### src/rtl/jtframe_rom_req_pkg.sv
// jtframe_rom_req_pkg: state encoding, timeout limit and
// address-split helper shared by the ROM requester and its cache.
package jtframe_rom_req_pkg;

    typedef enum logic [1:0] {IDLE, REQ, WAIT} state_t;

    localparam logic [7:0] TIMEOUT = 8'd255;

    // Address bits that select a DW slice inside a 32-bit word
    function automatic int lsb_w(input int dw);
        return (dw == 32) ? 0 : (dw == 16) ? 1 : 2;
    endfunction

endpackage

### src/rtl/jtframe_rom_req_cache.sv
// jtframe_rom_req_cache: 2-entry tag/valid/data store with round-robin
// replacement.
// Ports:
//   clk, rst          clock and asynchronous active-high reset
//   flush             clears all valid bits
//   lookup, tag       lookup strobe and tag
//   hit, hit_data     hit flag and the word of the hitting entry
//   we, wtag, wdata   fill of the entry under ptr (ptr then toggles)
module jtframe_rom_req_cache
    import jtframe_rom_req_pkg::*;
#(
    parameter int TW = 16
)(
    input  logic          clk,
    input  logic          rst,
    input  logic          flush,
    input  logic          lookup,
    input  logic [TW-1:0] tag,
    output logic          hit,
    output logic [31:0]   hit_data,
    input  logic          we,
    input  logic [TW-1:0] wtag,
    input  logic [31:0]   wdata
);

    logic [1:0]    valid;
    logic          ptr;
    logic [TW-1:0] tag0, tag1;
    logic [31:0]   data0, data1;
    logic          hit0, hit1;

    assign hit0     = valid[0] && (tag0 == tag);
    assign hit1     = valid[1] && (tag1 == tag);
    assign hit      = lookup && (hit0 || hit1);
    assign hit_data = hit1 ? data1 : data0;

    always_ff @(posedge clk or posedge rst) begin
        if (rst) begin
            valid <= 2'b00;
            ptr   <= 1'b0;
            tag0  <= '0;
            tag1  <= '0;
            data0 <= '0;
            data1 <= '0;
        end else if (flush) begin
            valid <= 2'b00;
        end else if (we) begin
            if (ptr) begin
                tag1  <= wtag;
                data1 <= wdata;
            end else begin
                tag0  <= wtag;
                data0 <= wdata;
            end
            valid[ptr] <= 1'b1;
            ptr        <= ~ptr;
        end
    end

endmodule

### src/rtl/jtframe_rom_req.sv
// jtframe_rom_req: game-side SDRAM ROM requester with a 2-entry word cache.
// Ports:
//   clk, rst                   clock, asynchronous active-high reset
//   downloading                flushes the cache and abandons requests
//   addr, addr_ok              game ROM address and request level
//   dout, data_ok              data for the address of the previous cycle
//   sdram_req/ack/addr/bank    request handshake towards the SDRAM arbiter
//   data_read, data_rdy        returned 32-bit word and its strobe
// Optional macro JTFRAME_ROM_REQ_TIMEOUT_EN: re-issues the request when
// data_rdy does not arrive within 256 cycles of the ack.
module jtframe_rom_req
    import jtframe_rom_req_pkg::*;
#(
    parameter int          AW     = 18,
    parameter int          DW     = 8,
    parameter logic [21:0] OFFSET = 22'h0,
    parameter logic [1:0]  BANK   = 2'd0
)(
    input  logic          clk,
    input  logic          rst,
    input  logic          downloading,
    input  logic [AW-1:0] addr,
    input  logic          addr_ok,
    output logic [DW-1:0] dout,
    output logic          data_ok,
    output logic          sdram_req,
    input  logic          sdram_ack,
    output logic [21:0]   sdram_addr,
    output logic [1:0]    sdram_bank,
    input  logic [31:0]   data_read,
    input  logic          data_rdy
);

    localparam int LSB = lsb_w(DW);
    localparam int TW  = AW - LSB;

    state_t        state;
    logic [AW-1:0] addr_q;
    logic          ok_q;
    logic [TW-1:0] tag_q, miss_tag;
    logic [1:0]    sel;
    logic          hit, fill;
    logic [31:0]   hit_data;
    logic [DW-1:0] slice, dout_q;
`ifdef JTFRAME_ROM_REQ_TIMEOUT_EN
    logic [7:0]    timer;
`endif

    assign tag_q = addr_q[AW-1:LSB];

    if (LSB == 2) begin : g_sel4
        assign sel = addr_q[1:0];
    end else if (LSB == 1) begin : g_sel2
        assign sel = {1'b0, addr_q[0]};
    end else begin : g_sel1
        assign sel = 2'b00;
    end

    assign slice      = hit_data[int'(sel) * DW +: DW];
    assign data_ok    = (state == IDLE) && hit && !downloading;
    assign dout       = data_ok ? slice : dout_q;
    assign sdram_bank = BANK;

    // ack and data_rdy together in REQ complete the fill at once
    assign fill = !downloading && data_rdy &&
                  ((state == REQ && sdram_ack) || state == WAIT);

    jtframe_rom_req_cache #(.TW(TW)) u_cache (
        .clk      (clk),
        .rst      (rst),
        .flush    (downloading),
        .lookup   (ok_q),
        .tag      (tag_q),
        .hit      (hit),
        .hit_data (hit_data),
        .we       (fill),
        .wtag     (miss_tag),
        .wdata    (data_read)
    );

    always_ff @(posedge clk or posedge rst) begin
        if (rst) begin
            addr_q <= '0;
            ok_q   <= 1'b0;
        end else begin
            addr_q <= addr;
            ok_q   <= addr_ok;
        end
    end

    always_ff @(posedge clk or posedge rst) begin
        if (rst) begin
            state      <= IDLE;
            sdram_req  <= 1'b0;
            sdram_addr <= OFFSET;
            miss_tag   <= '0;
            dout_q     <= '0;
`ifdef JTFRAME_ROM_REQ_TIMEOUT_EN
            timer      <= '0;
`endif
        end else if (downloading) begin
            state     <= IDLE;
            sdram_req <= 1'b0;
        end else begin
            if (data_ok) dout_q <= slice;
            unique case (state)
                IDLE: begin
                    if (ok_q && !hit) begin
                        state      <= REQ;
                        sdram_req  <= 1'b1;
                        sdram_addr <= OFFSET + 22'({tag_q, 1'b0});
                        miss_tag   <= tag_q;
                    end
                end
                REQ: begin
                    if (sdram_ack) begin
                        sdram_req <= 1'b0;
                        state     <= data_rdy ? IDLE : WAIT;
`ifdef JTFRAME_ROM_REQ_TIMEOUT_EN
                        timer     <= '0;
`endif
                    end
                end
                WAIT: begin
                    if (data_rdy) begin
                        state <= IDLE;
`ifdef JTFRAME_ROM_REQ_TIMEOUT_EN
                    end else if (timer == TIMEOUT) begin
                        // sdram_addr still holds the lost request
                        state     <= REQ;
                        sdram_req <= 1'b1;
                    end else begin
                        timer <= timer + 8'd1;
`endif
                    end
                end
                default: state <= IDLE;
            endcase
        end
    end

endmodule

### config.mk
export PLATFORM = asap7
export DESIGN_NAME = jtframe_rom_req
export DESIGN_NICKNAME = d
export VERILOG_FILES = /design/src/rtl/jtframe_rom_req_pkg.sv /design/src/rtl/jtframe_rom_req_cache.sv /design/src/rtl/jtframe_rom_req.sv
export SDC_FILE = /design/constraint.sdc
export NUM_CORES = 1
export LEC_CHECK = 0
export BUFFER_PORTS_ARGS = -buffer_cell BUFx4_ASAP7_75t_R
export CORE_MARGIN = 1.5
export CORE_UTILIZATION = 40
export CORNER = BC
export CTS_CLUSTER_DIAMETER = 10
export DETAILED_ROUTE_END_ITERATION = 8
export GPL_TIMING_DRIVEN = 1
export MAX_ROUTING_LAYER = M5
export PLACE_DENSITY_LB_ADDON = 0.2
export SLEW_MARGIN = 20
export SYNTH_ARGS = -nofsm -noshare
export SYNTH_HDL_FRONTEND = slang
export SYNTH_SLANG_ARGS = --single-unit
### constraint.sdc
# times in ps, capacitances in fF
create_clock -name clk -period 345 [get_ports clk]
set_clock_uncertainty 10 [all_clocks]
set_input_delay 51.75 -clock clk [delete_from_list [all_inputs] [get_ports clk]]
set_output_delay 51.75 -clock clk [all_outputs]
set_load 5 [all_outputs]
## Word level (Yosys, flattened, before mapping)

Cells that the tools add are included.
W data, S select, Z words.

| cells by class | value |
|---|---|
| $lt $le $gt $ge | 2 |
| equal/unequal tests | 7 |
| shift operators | 1 |
| muxes and demuxes | 16 |
| bitwise gates (word level) | 3 |
| reduce and logical (&&, ||, !) cells | 23 |

Operators by type and width:

| cell | count |
|---|---|
| $eq A16 B16 Y1 | 2 |
| $mux W32 | 1 |
| $shiftx A32 B6 Y8 | 1 |
| $reduce_and A3 Y1 | 5 |
| $mux W2 | 7 |
| $logic_and A1 B1 Y1 | 10 |
| $mux W8 | 1 |
| $ne A3 B3 Y1 const B | 2 |
| $pmux W2 S3 | 1 |
| $mux W1 | 4 |
| $ne A3 B2 Y1 const B | 1 |
| $reduce_bool A3 Y1 | 1 |
| $eq A2 B1 Y1 const B | 1 |
| $eq A2 B2 Y1 const B | 1 |
| $logic_not A1 Y1 | 2 |
| $logic_not A2 Y1 | 1 |
| $logic_or A1 B1 Y1 | 2 |
| $lt A1 B2 Y1 const B | 1 |
| $not A1 Y1 | 2 |
| $or A2 B2 Y2 | 1 |
| $pmux W1 S2 | 1 |
| $reduce_and A2 Y1 | 1 |
| $reduce_bool A2 Y1 | 1 |
| $demux W1 S1 | 1 |
| $ge A1 B1 Y1 const B | 1 |

| storage, ports and cells | value |
|---|---|
| flip-flop bits (word level) | 145 |
| input bits | 56 |
| output and inout bits | 34 |
| logic and storage cells | 64 |

## Longest topological paths before layout

Gate-level depths: netlist (run 1).

| depth | value |
|---|---|
| word-level depth | 9 |
| gate-level depth with buffers | 10 |

## Cells and area by module

Synthesis (run 1) repeated with hierarchy kept, for this count alone.

| second synthesis, totals | value |
|---|---|
| cells, all modules | 667 |
| area, all modules | 110.239 sq um |

By module, submodules not included:

| module | times used | cells each | area an instance (sq um) | sequential area each (sq um) |
|---|---|---|---|---|
| jtframe_rom_req_cache | 1 | 445 | 72.419 | 37.529 |
| jtframe_rom_req | 1 | 222 | 37.821 | 17.438 |

## Worst setup path before layout (run 1)

No wires, ideal clock.

| timing | value |
|---|---|
| kind | reg-to-output |
| start point | reg addr_q[6] |
| end point | out dout[1] |
| arrival time | 242.3 ps |
| data required time | 283.2 ps |
| path slack | 41.0 ps |
| cell stages (with the launch flop) | 10 |
| path buffers | 2 |
| cell sequence | DFFASRHQNx1 XOR2x2 OR4x1 OR5x1 OR3x2 AO21x1 BUFx6f BUFx6f NAND2x1 OA21x2 |

| between the ends | value |
|---|---|
| word-level cells in the longest chain between the ends | 7 |

RTL lines:

| element | line | RTL |
|---|---|---|
| from (decl) | jtframe_rom_req.sv:38 | `logic [AW-1:0] addr_q;` |
| from (signal assigned) | jtframe_rom_req.sv:86 | `addr_q <= addr;` |
| branches (longest 6 deep; another with $mux W32) | -- |  |
| $mux W8 (*) | -- |  |
| to (decl) | jtframe_rom_req.sv:24 | `output logic [DW-1:0] dout,` |

Every way passes the cells marked *.

## Worst setup path after layout (run 1)

| timing | value |
|---|---|
| start point | reg addr_q[7] |
| end point | out dout[3] |

Same word-level chain as after synthesis.

==> impl_metrics.yaml, run 1 <==
cts:
  clk_latency_ps: 66
  clkSinkCount: 145
  cts_tree: "done"
  cts_made_buffers: 17
  htree_levels: 4
  root_buffer: "BUFx4"
  cts_buffer_depth: 2
  clkTransAtPathRegs_ps: 14
synth:
  synth_cell_types: 35
  synthArstFlopShare_pct: 100
  syn_area_per_cell_um2: 0.153
  synth_seq_cells: 145
  syn_inst: 697
  ys_warn_count: 1
  yosys_most_used_dff: "DFFASRHQNx1"
  synth_area_um2: 107
  seq_area_frac_synth_pct: 51.5
routing:
  route.m4.wl_um: 163
  antenna_left: 0
  drtIter0Drc: 182
  viasPerCell: 6.61
  vias: 7561
  first_pass_iters: 4
  top_layer: "M5"
  post_drt_wl_per_cell_um: 2.09
  routed_wl_um: 2390
  dr_wl_m3_um: 1240
  drc: 0
  m2_length_um: 932
sta:
  setup_viol: 9
  slew_viol_final: 0
  worstMarginPinSlew_ps: 144
  max_freq_mhz: 2550
  fin_crit_ps: 392
  rsz0062_at_grt: "yes"
  hold_viol: 0
  worst_slack_ps: -47.1
  finalCritPeriodShare_pct: 114
  maxSlewHeadroom_pct: 55.1
global_routing:
  grt_pass1_wl_um: 3680
  grt-ovfl-total: 0
  grtUsageTotal_pct: 10.1
  grt_max_degree: 76
  grt_pass1_vias: 7009
worst_setup_path:
  r2r_cells: 9
  critical_path_class: "flip-flop to primary output"
  cp_data_arrival_time_ps: 330
  required_ps: 283
  rrSetupSlack_ps: 62
  cp_max_fo: 32
  crit_chain: "BUFx3 > NOR2x1 > OA222x2 > AND4x2 > BUFx12f > AND4x1 > AOI211x1 > OA33x2 > OA21x2 > BUFx6f"
  crit_buf_inv: 3
  end_kind: "primary output"
  cpLargestDelayFamily: "compound AO/OA/AOI/OAI gates"
  slowest_delay_ps: 51
  rr_endpoint: "miss_tag[5]$_DFFE_PP0P_"
  reg2reg_from: "addr_q[9]$_DFF_PP0_"
  start_kind: "flip-flop"
  cp_slowest_cell: "DFFASRHQNx1"
hold_path:
  hold_path.class: "input pin to asynchronous set/reset pin"
power:
  leakage_nw: 71.1
  ir_drop_mv: 6.67
  p_total_mw: 2.73
  powerDensity_mw_per_mm2: 19600
floorplanning:
  num_rows: 60
  fp.coreArea_um2: 264
  start_util_pct: 40.4
  die_area_um2: 374
  ios: 90
  dieWidth_um: 19.3
  dieHeight_um: 19.3
job:
  cap_violations: 0
finish:
  area_growth_syn_to_layout_pct: 30.7
  nets: 1067
  n_antenna_cell: 0
  final_layout_size_suffix_gt1_share_pct: 42.2
outcome:
  violations: "negative setup slack"
  outcome: "complete, but fails checks"
place:
  place_ws_ps: 14.6
  hpwl_um: 1620
  port_buffers: 81
  gp_congestion: 0.588
-- per-layer routing --
layer	vias up	track usage (%)
M1	2851	-
M2	4303	18.1
M3	348	15.8
M4	59	2.06
M5	0	1.77
M6	0	-
M7	-	-
-- worst reg2reg max path: cells and delay by family, from the launching register on --
kind            cells  stage delay, ps
simple gates        5             136
flops               1              49
compound gates      1              17
buf+inv             2              37
xor+xnor            1              18
-- state kept, by name (all words and copies together), names as in the netlist --
signal / flops
ok_q: 1
u_cache.tag1: 16
miss_tag: 16
u_cache.tag0: 16
sdram_req: 1
state: 2
u_cache.valid: 2
u_cache.ptr: 1
u_cache.data1: 32
addr_q: 18
u_cache.data0: 32
dout_q: 8
-- cell type report --
type                    count  area, um^2
fillers                  1387         125
flip-flops and latches    145        55.0
multi-input cells         421        44.5
repair buffers            201        19.0
tie cells                 153        6.69
clock inverters            15        4.39
well taps                 120        3.50
clock buffers              17        3.37
inverters                  72        3.18
-- through the flow --
stage | instance area, um^2 | cells | hold WS, ps | TNS [ps] | utilization [%]
4_1_cts | 137 | 1127 | 1.13 | -430 | 52.0
3_3_place_gp | 123 | 1013 | 28.3 | 0 | 46.6
3_5_place_dp | 123 | 1013 | 28.6 | 0 | 46.6
5_1_grt | 140 | 1144 | 0.00896 | -483 | 52.9
2_1_floorplan | 113 | 848 | 26.9 | 0 | -
6_report | 140 | 1144 | 2.55 | -401 | 52.9
-- synth_stat cells, types with 5 or more instances --
library cell / instances / area [um^2]
AND4x1: 18 / 1.84
AO21x1: 73 / 6.39
NAND2x1: 87 / 7.61
BUFx2: 47 / 3.43
DFFASRHQNx1: 145 / 55.0
BUFx3: 5 / 0.437
OA33x2: 8 / 1.17
BUFx6f: 6 / 0.875
AOI211x1: 16 / 2.80
XNOR2x2: 8 / 1.28
AND5x1: 16 / 1.87
OA21x2: 131 / 13.4
AND2x2: 19 / 1.66
INVx1: 72 / 3.15
XOR2x2: 13 / 2.08
-- power by group --
| part | switching, mW | total [mW] | internal [mW] |
|---|---|---|---|
| logic | 0.398 | 0.963 | 0.564 |
| registers | 0.159 | 1.11 | 0.947 |
| clock network | 0.339 | 0.662 | 0.323 |
| total | 0.897 | 2.73 | 1.83 |
-- cells by family (layout without fill, tap and decap cells) --
kind of cell / Yosys count / in the layout / share of synthesized area (%)
other: 2 / 153 / 0.0819
AO/OA/AOI/OAI: 240 / 240 / 23.9
AND/OR/NAND/NOR: 159 / 160 / 14.0
XOR/XNOR: 21 / 21 / 3.15
buffers and inverters: 130 / 305 / 7.39
flip-flops: 145 / 145 / 51.5
-- cells in the final DEF (no fill, tap or decap), types with 19 or more instances in the layout --
cell type,netlist,layout
BUFx4,0,74
AO21x1,73,72
NAND2x1,87,81
DFFASRHQNx1,145,145
BUFx3,5,25
AND2x2,19,19
TIEHIx1,1,145
INVx1,72,71
OA21x2,131,131
BUFx6f,6,22
BUFx2,47,78
-- timing repair --
item                                    in CTS  in global routing
setup buffers                                6                 10
endpoints found under the setup margin       9                  9
pin swaps                                    1                 15
cloned                                       1                  5
gates resized for setup                     11                 28
hold endpoints to repair                   106                  2
hold buffers                                75                  2
-- worst max path at each step --
stage                              startpoint                   to  cells after the start
after floorplan                           rst  addr_q[0]$_DFF_PP0_                      1
after global placement    addr_q[5]$_DFF_PP0_              dout[5]                      9
after detailed placement  addr_q[5]$_DFF_PP0_              dout[5]                      9
after CTS                 addr_q[7]$_DFF_PP0_              dout[7]                     10
after global routing      addr_q[9]$_DFF_PP0_              dout[5]                     10
final                     addr_q[7]$_DFF_PP0_              dout[3]                     10
(Power assumes the default switching activity.)
==> run 2: changes to the inputs <==
- CORE_UTILIZATION: 40 -> 35
==> run 2 against run 1 <==
Compared with the run above:
- the run still ends with negative setup slack unresolved
- flip-flop and latch count stayed put
- final cell count is 1.3% higher
- non-clock buffer count increased by 8
- critical path depth did not move
- largest cell class unchanged
==> impl_metrics.yaml, run 2 (same netlist as run 1, synthesis figures left out) <==
hold_path:
  min_path_cells: 3
  hold_start: "addr[13]"
  holdPathEnd: "addr_q[13]$_DFF_PP0_"
  hold_path.class: "input pin to flip-flop"
finish:
  seq_area_um2: 55.0
  nets: 1074
  multi_input_area_um2: 44.5
  area_growth_syn_to_layout_pct: 29.8
  nFillCells: 1531
  design_area_um2: 139
  largest_registers: "u_cache.data0: 32 flops, u_cache.data1: 32 flops, addr_q: 18 flops"
  fin_util_pct: 46.0
  n_antenna_cell: 0
  final_layout_size_suffix_gt1_share_pct: 43.0
  layout_common_cells: "DFFASRHQNx1, TIEHIx1, OA21x2"
  final_cells: 1159
sta:
  totalNegativeSetupSlack_ps: -382
  maxSlewHeadroom_pct: 48.4
  slew_viol_final: 0
  rsz0062_at_grt: "yes"
  max_freq_mhz: 2560
  hold_viol: 0
  fin_crit_ps: 390
  hold_ws_ps: 4.59
  worstMarginPinSlew_ps: 165
  setup_viol: 9
  worst_slack_ps: -45.1
  finalCritPeriodShare_pct: 113
worst_setup_path:
  r2r_cells: 10
  required_ps: 283
  rrSetupSlack_ps: 45
  rr_endpoint: "miss_tag[5]$_DFFE_PP0P_"
  reg2reg_from: "addr_q[8]$_DFF_PP0_"
  end_kind: "primary output"
  start_kind: "flip-flop"
  cp-startpoint: "addr_q[8]$_DFF_PP0_"
  critPathMostFrequentCell: "BUFx6f"
  cp_data_arrival_time_ps: 328
  cp_max_fo: 6
  cp_slowest_cell: "DFFASRHQNx1"
  slowest_delay_ps: 49
  critical_path_class: "flip-flop to primary output"
  crit_chain: "BUFx3 > XOR2x2 > OR4x1 > OR5x1 > OR3x2 > AO21x2 > BUFx6f > NAND2x2 > OA21x2 > BUFx6f"
outcome:
  outcome: "complete, but fails checks"
  violations: "negative setup slack"
routing:
  first_pass_iters: 4
  post_drt_wl_per_cell_um: 2.14
  viasPerCell: 6.54
  drc: 0
  dr_wl_m3_um: 1250
  vias: 7583
  routed_wl_um: 2480
  drtIter0Drc: 186
  route.m4.wl_um: 150
  antenna_left: 0
  m2_length_um: 1010
floorplanning:
  start_util_pct: 35.4
  dieWidth_um: 20.5
  dieHeight_um: 20.5
  num_rows: 64
  die_area_um2: 419
  fp.coreArea_um2: 301
  ios: 90
global_routing:
  grt_max_degree: 78
  grt-ovfl-total: 0
  grtUsageTotal_pct: 9.50
  grt_pass1_vias: 7184
  grt_pass1_wl_um: 3800
cts:
  clkTransAtPathRegs_ps: 13
  cts_buffer_depth: 2
  cts_tree: "done"
  cts_made_buffers: 17
  htree_levels: 4
  clkSinkCount: 145
  root_buffer: "BUFx4"
  clk_latency_ps: 64
place:
  place_ws_ps: 13.4
  place_area_um2: 124
  gp_congestion: 0.598
  port_buffers: 81
  place_inst: 1023
  hpwl_um: 1640
power:
  leakage_nw: 72.6
  powerDensity_mw_per_mm2: 19700
  p_total_mw: 2.73
  ir_drop_mv: 4.65
job:
  cap_violations: 0
==> run 2: changes by cell type in the layout (fill, tap and decap cells not counted), moves of 3 or more <==
cell,change
BUFx12,+4
BUFx3,+5
BUFx6f,+5
CKINVDCx6p67,-7
CKINVDCx8,-3
INVx4,+3
NAND2x1,-3
==> run 2: cell type report <==
| class | instances | share of cell area [%] |
|---|---|---|
| Sequential cell | 145 | 39.6 |
| Tie cell | 153 | 4.83 |
| Clock inverter | 9 | 0.747 |
| Timing Repair Buffer | 209 | 14.5 |
| Multi-Input combinational cell | 420 | 32.1 |
| Clock buffer | 23 | 3.21 |
| Inverter | 72 | 2.30 |
| Tap cell | 128 | 2.69 |
==> run 2: per-layer routing <==
metal	part of all wire, %	track usage (%)
M3	50	14.9
M5	2.9	1.96
M4	6.0	2.10
M6	0	-
M2	41	16.6
M7	0	-
==> run 2: worst max path at each step <==
stage	depth (start not counted)	to
floorplan	1	addr_q[0]$_DFF_PP0_
global placement	9	dout[1]
detailed placement	8	dout[6]
CTS	10	dout[3]
global route	10	dout[3]
finish	10	dout[7]
==> run 2: critical path, delay by kind of cell (launching register included) <==
| family | cells | cell delay [ps] |
|---|---|---|
| XOR/XNOR | 1 | 18 |
| AND/OR/NAND/NOR | 4 | 97 |
| buffers and inverters | 3 | 53 |
| AO/OA/AOI/OAI | 2 | 41 |
| flip-flops | 1 | 49 |
==> run 2: where the power goes <==
part	switching, mW	internal (mW)
clock	0.272	0.376
combinational	0.403	0.575
sequential	0.155	0.949
==> run 2: timing repair <==
| action | 4_1_cts | 5_1_grt |
|---|---|---|
| resized for setup | 43 | 8 |
| hold buffers | 73 | 2 |
| endpoints found under the setup margin | 9 | 9 |
| setup buffers | 15 | 6 |
| pin swaps | 17 | 17 |
| endpoints found under the hold margin | 87 | 4 |
| cloned | 8 | 0 |
==> run 3: changes to the inputs <==
- BUFFER_PORTS_ARGS: -buffer_cell BUFx4_ASAP7_75t_R -> default
- DONT_BUFFER_PORTS: default -> 1
==> run 3 against run 2 <==
Compared with the run above:
- the flow still finishes with violations (negative setup slack)
- flip-flop and latch count stayed put
- count of clock-buffer cells in the layout grew 1
- final cell count is 1.0% higher
- critical path depth shrank 1
- first-iteration DRC count rose by 38%
- die area unchanged
- sequential share of layout area grew 0.79 points
- hold slack improved by 0.19 ps
- combinational power about the same
- core utilization shrank 0.90 points
- global-route usage rose by 0.27 points
- critical path type unchanged
- critical endpoint is now dout[6]
==> impl_metrics.yaml, run 3 (same netlist as run 1, synthesis figures left out) <==
global_routing:
  grt_pass1_wl_um: 3880
  grt_pass1_vias: 7075
  grt-ovfl-total: 0
  grtUsageTotal_pct: 9.77
  grt_max_degree: 52
power:
  ir_drop_mv: 4.96
  leakage_nw: 68.9
  p_total_mw: 2.74
  powerDensity_mw_per_mm2: 20200
worst_setup_path:
  crit_end: "dout[6]"
  cp_data_arrival_time_ps: 323
  reg2reg_from: "addr_q[8]$_DFF_PP0_"
  rr_endpoint: "miss_tag[8]$_DFFE_PP0P_"
  cp_max_fo: 6
  rrSetupSlack_ps: 54
  end_kind: "primary output"
  start_kind: "flip-flop"
  required_ps: 283
  cp-startpoint: "addr_q[10]$_DFF_PP0_"
  r2r_cells: 8
  critical_path_class: "flip-flop to primary output"
outcome:
  violations: "negative setup slack"
  outcome: "complete, but fails checks"
sta:
  max_freq_mhz: 2600
  setup_viol: 9
  worstMarginPinSlew_ps: 131
  rsz0062_at_grt: "yes"
  hold_viol: 0
  fin_crit_ps: 385
  slew_viol_final: 0
  maxSlewHeadroom_pct: 58.9
  finalCritPeriodShare_pct: 112
  worst_slack_ps: -39.7
floorplanning:
  fp.coreArea_um2: 301
  ios: 90
  dieHeight_um: 20.5
  die_area_um2: 419
  dieWidth_um: 20.5
  start_util_pct: 35.4
  num_rows: 64
finish:
  largest_registers: "u_cache.data0: 32 flops, u_cache.data1: 32 flops, addr_q: 18 flops"
  mostFrequentLayoutCell: "BUFx2"
  layout_common_cells: "BUFx2, DFFASRHQNx1, TIEHIx1"
  area_growth_syn_to_layout_pct: 27.3
  n_antenna_cell: 0
  final_layout_size_suffix_gt1_share_pct: 43.1
  nets: 1087
place:
  place_ws_ps: 11.8
  gp_congestion: 0.598
  hpwl_um: 1670
  port_buffers: 0
hold_path:
  hold_path.class: "input pin to flip-flop"
cts:
  clkSinkCount: 145
  cts_made_buffers: 17
  root_buffer: "BUFx4"
  cts_buffer_depth: 2
  clk_latency_ps: 64
  clkTransAtPathRegs_ps: 12
  htree_levels: 4
  cts_tree: "done"
routing:
  first_pass_iters: 2
  routed_wl_um: 2540
  vias: 7668
  drtIter0Drc: 256
  post_drt_wl_per_cell_um: 2.17
  viasPerCell: 6.55
  drc: 0
  antenna_left: 0
job:
  cap_violations: 0
## run 3: stage by stage
| stage | cell area (um^2) | utilization [%] | hold slack (ps) | TNS (ps) | instances |
|---|---|---|---|---|---|
| floorplan | 113 | - | 26.9 | 0 | 848 |
| global placement | 115 | 38.2 | 28.3 | 0 | 939 |
| detailed placement | 115 | 38.2 | 28.9 | 0 | 939 |
| CTS | 136 | 45.0 | 1.59 | -353 | 1167 |
| global route | 136 | 45.1 | 1.21 | -417 | 1171 |
| finish | 136 | 45.1 | 4.79 | -315 | 1171 |
## run 3: layout make-up
type                            instances  area (um^2)
Clock buffer                           24         4.56
Tap cell                              128         3.73
Clock inverter                          7        0.569
Fill cell                            1549          165
Timing Repair Buffer                  222         18.0
Multi-Input combinational cell        420         44.2
Inverter                               72         3.22
Sequential cell                       145         55.0
Tie cell                              153         6.69
## run 3: layer usage
layer / vias up / global-route usage [%] / wire length, um
M6: 0 / - / 0
M1: 2888 / - / -
M3: 384 / 15.1 / 1250
M5: 0 / 2.14 / 79
M4: 63 / 2.65 / 205
M7: - / - / 0
M2: 4333 / 16.8 / 1010
## run 3: worst max-delay path, stage by stage, from the launching register on
cell and delay, ps:
DFFASRHQNx1 50, XNOR2x2 24, AND4x1 22, AND4x2 30
BUFx6f 17, BUFx6f 16, AND4x1 24, AOI211x1 10
OA33x2 36, OA21x2 25
## run 3: worst min path at each step
stage / end / start / depth (start not counted)
final: state[1]$_DFFE_PP0P_ / sdram_ack / 4
after global routing: state[1]$_DFFE_PP0P_ / sdram_ack / 4
after CTS: addr_q[2]$_DFF_PP0_ / rst / 2
after detailed placement: u_cache.valid[0]$_DFFE_PP0P_ / u_cache.valid[0]$_DFFE_PP0P_ / 1
after global placement: u_cache.valid[0]$_DFFE_PP0P_ / u_cache.valid[0]$_DFFE_PP0P_ / 1
after floorplan: u_cache.valid[0]$_DFFE_PP0P_ / u_cache.valid[0]$_DFFE_PP0P_ / 1
## run 3: repair_timing
item                       4_1_cts  5_1_grt
cloned                           5        0
setup buffers                   11        4
resized for setup               18        4
pin swaps                       13        3
hold buffers                   181        1
hold endpoints to repair       137        1
setup endpoints to repair        9        9
## run 3: report_power, final
group          internal, mW  total [mW]  switching (mW)
sequential            0.949        1.10           0.152
clock                 0.376       0.635           0.259
combinational         0.588        1.00           0.416
total                  1.91        2.74           0.827
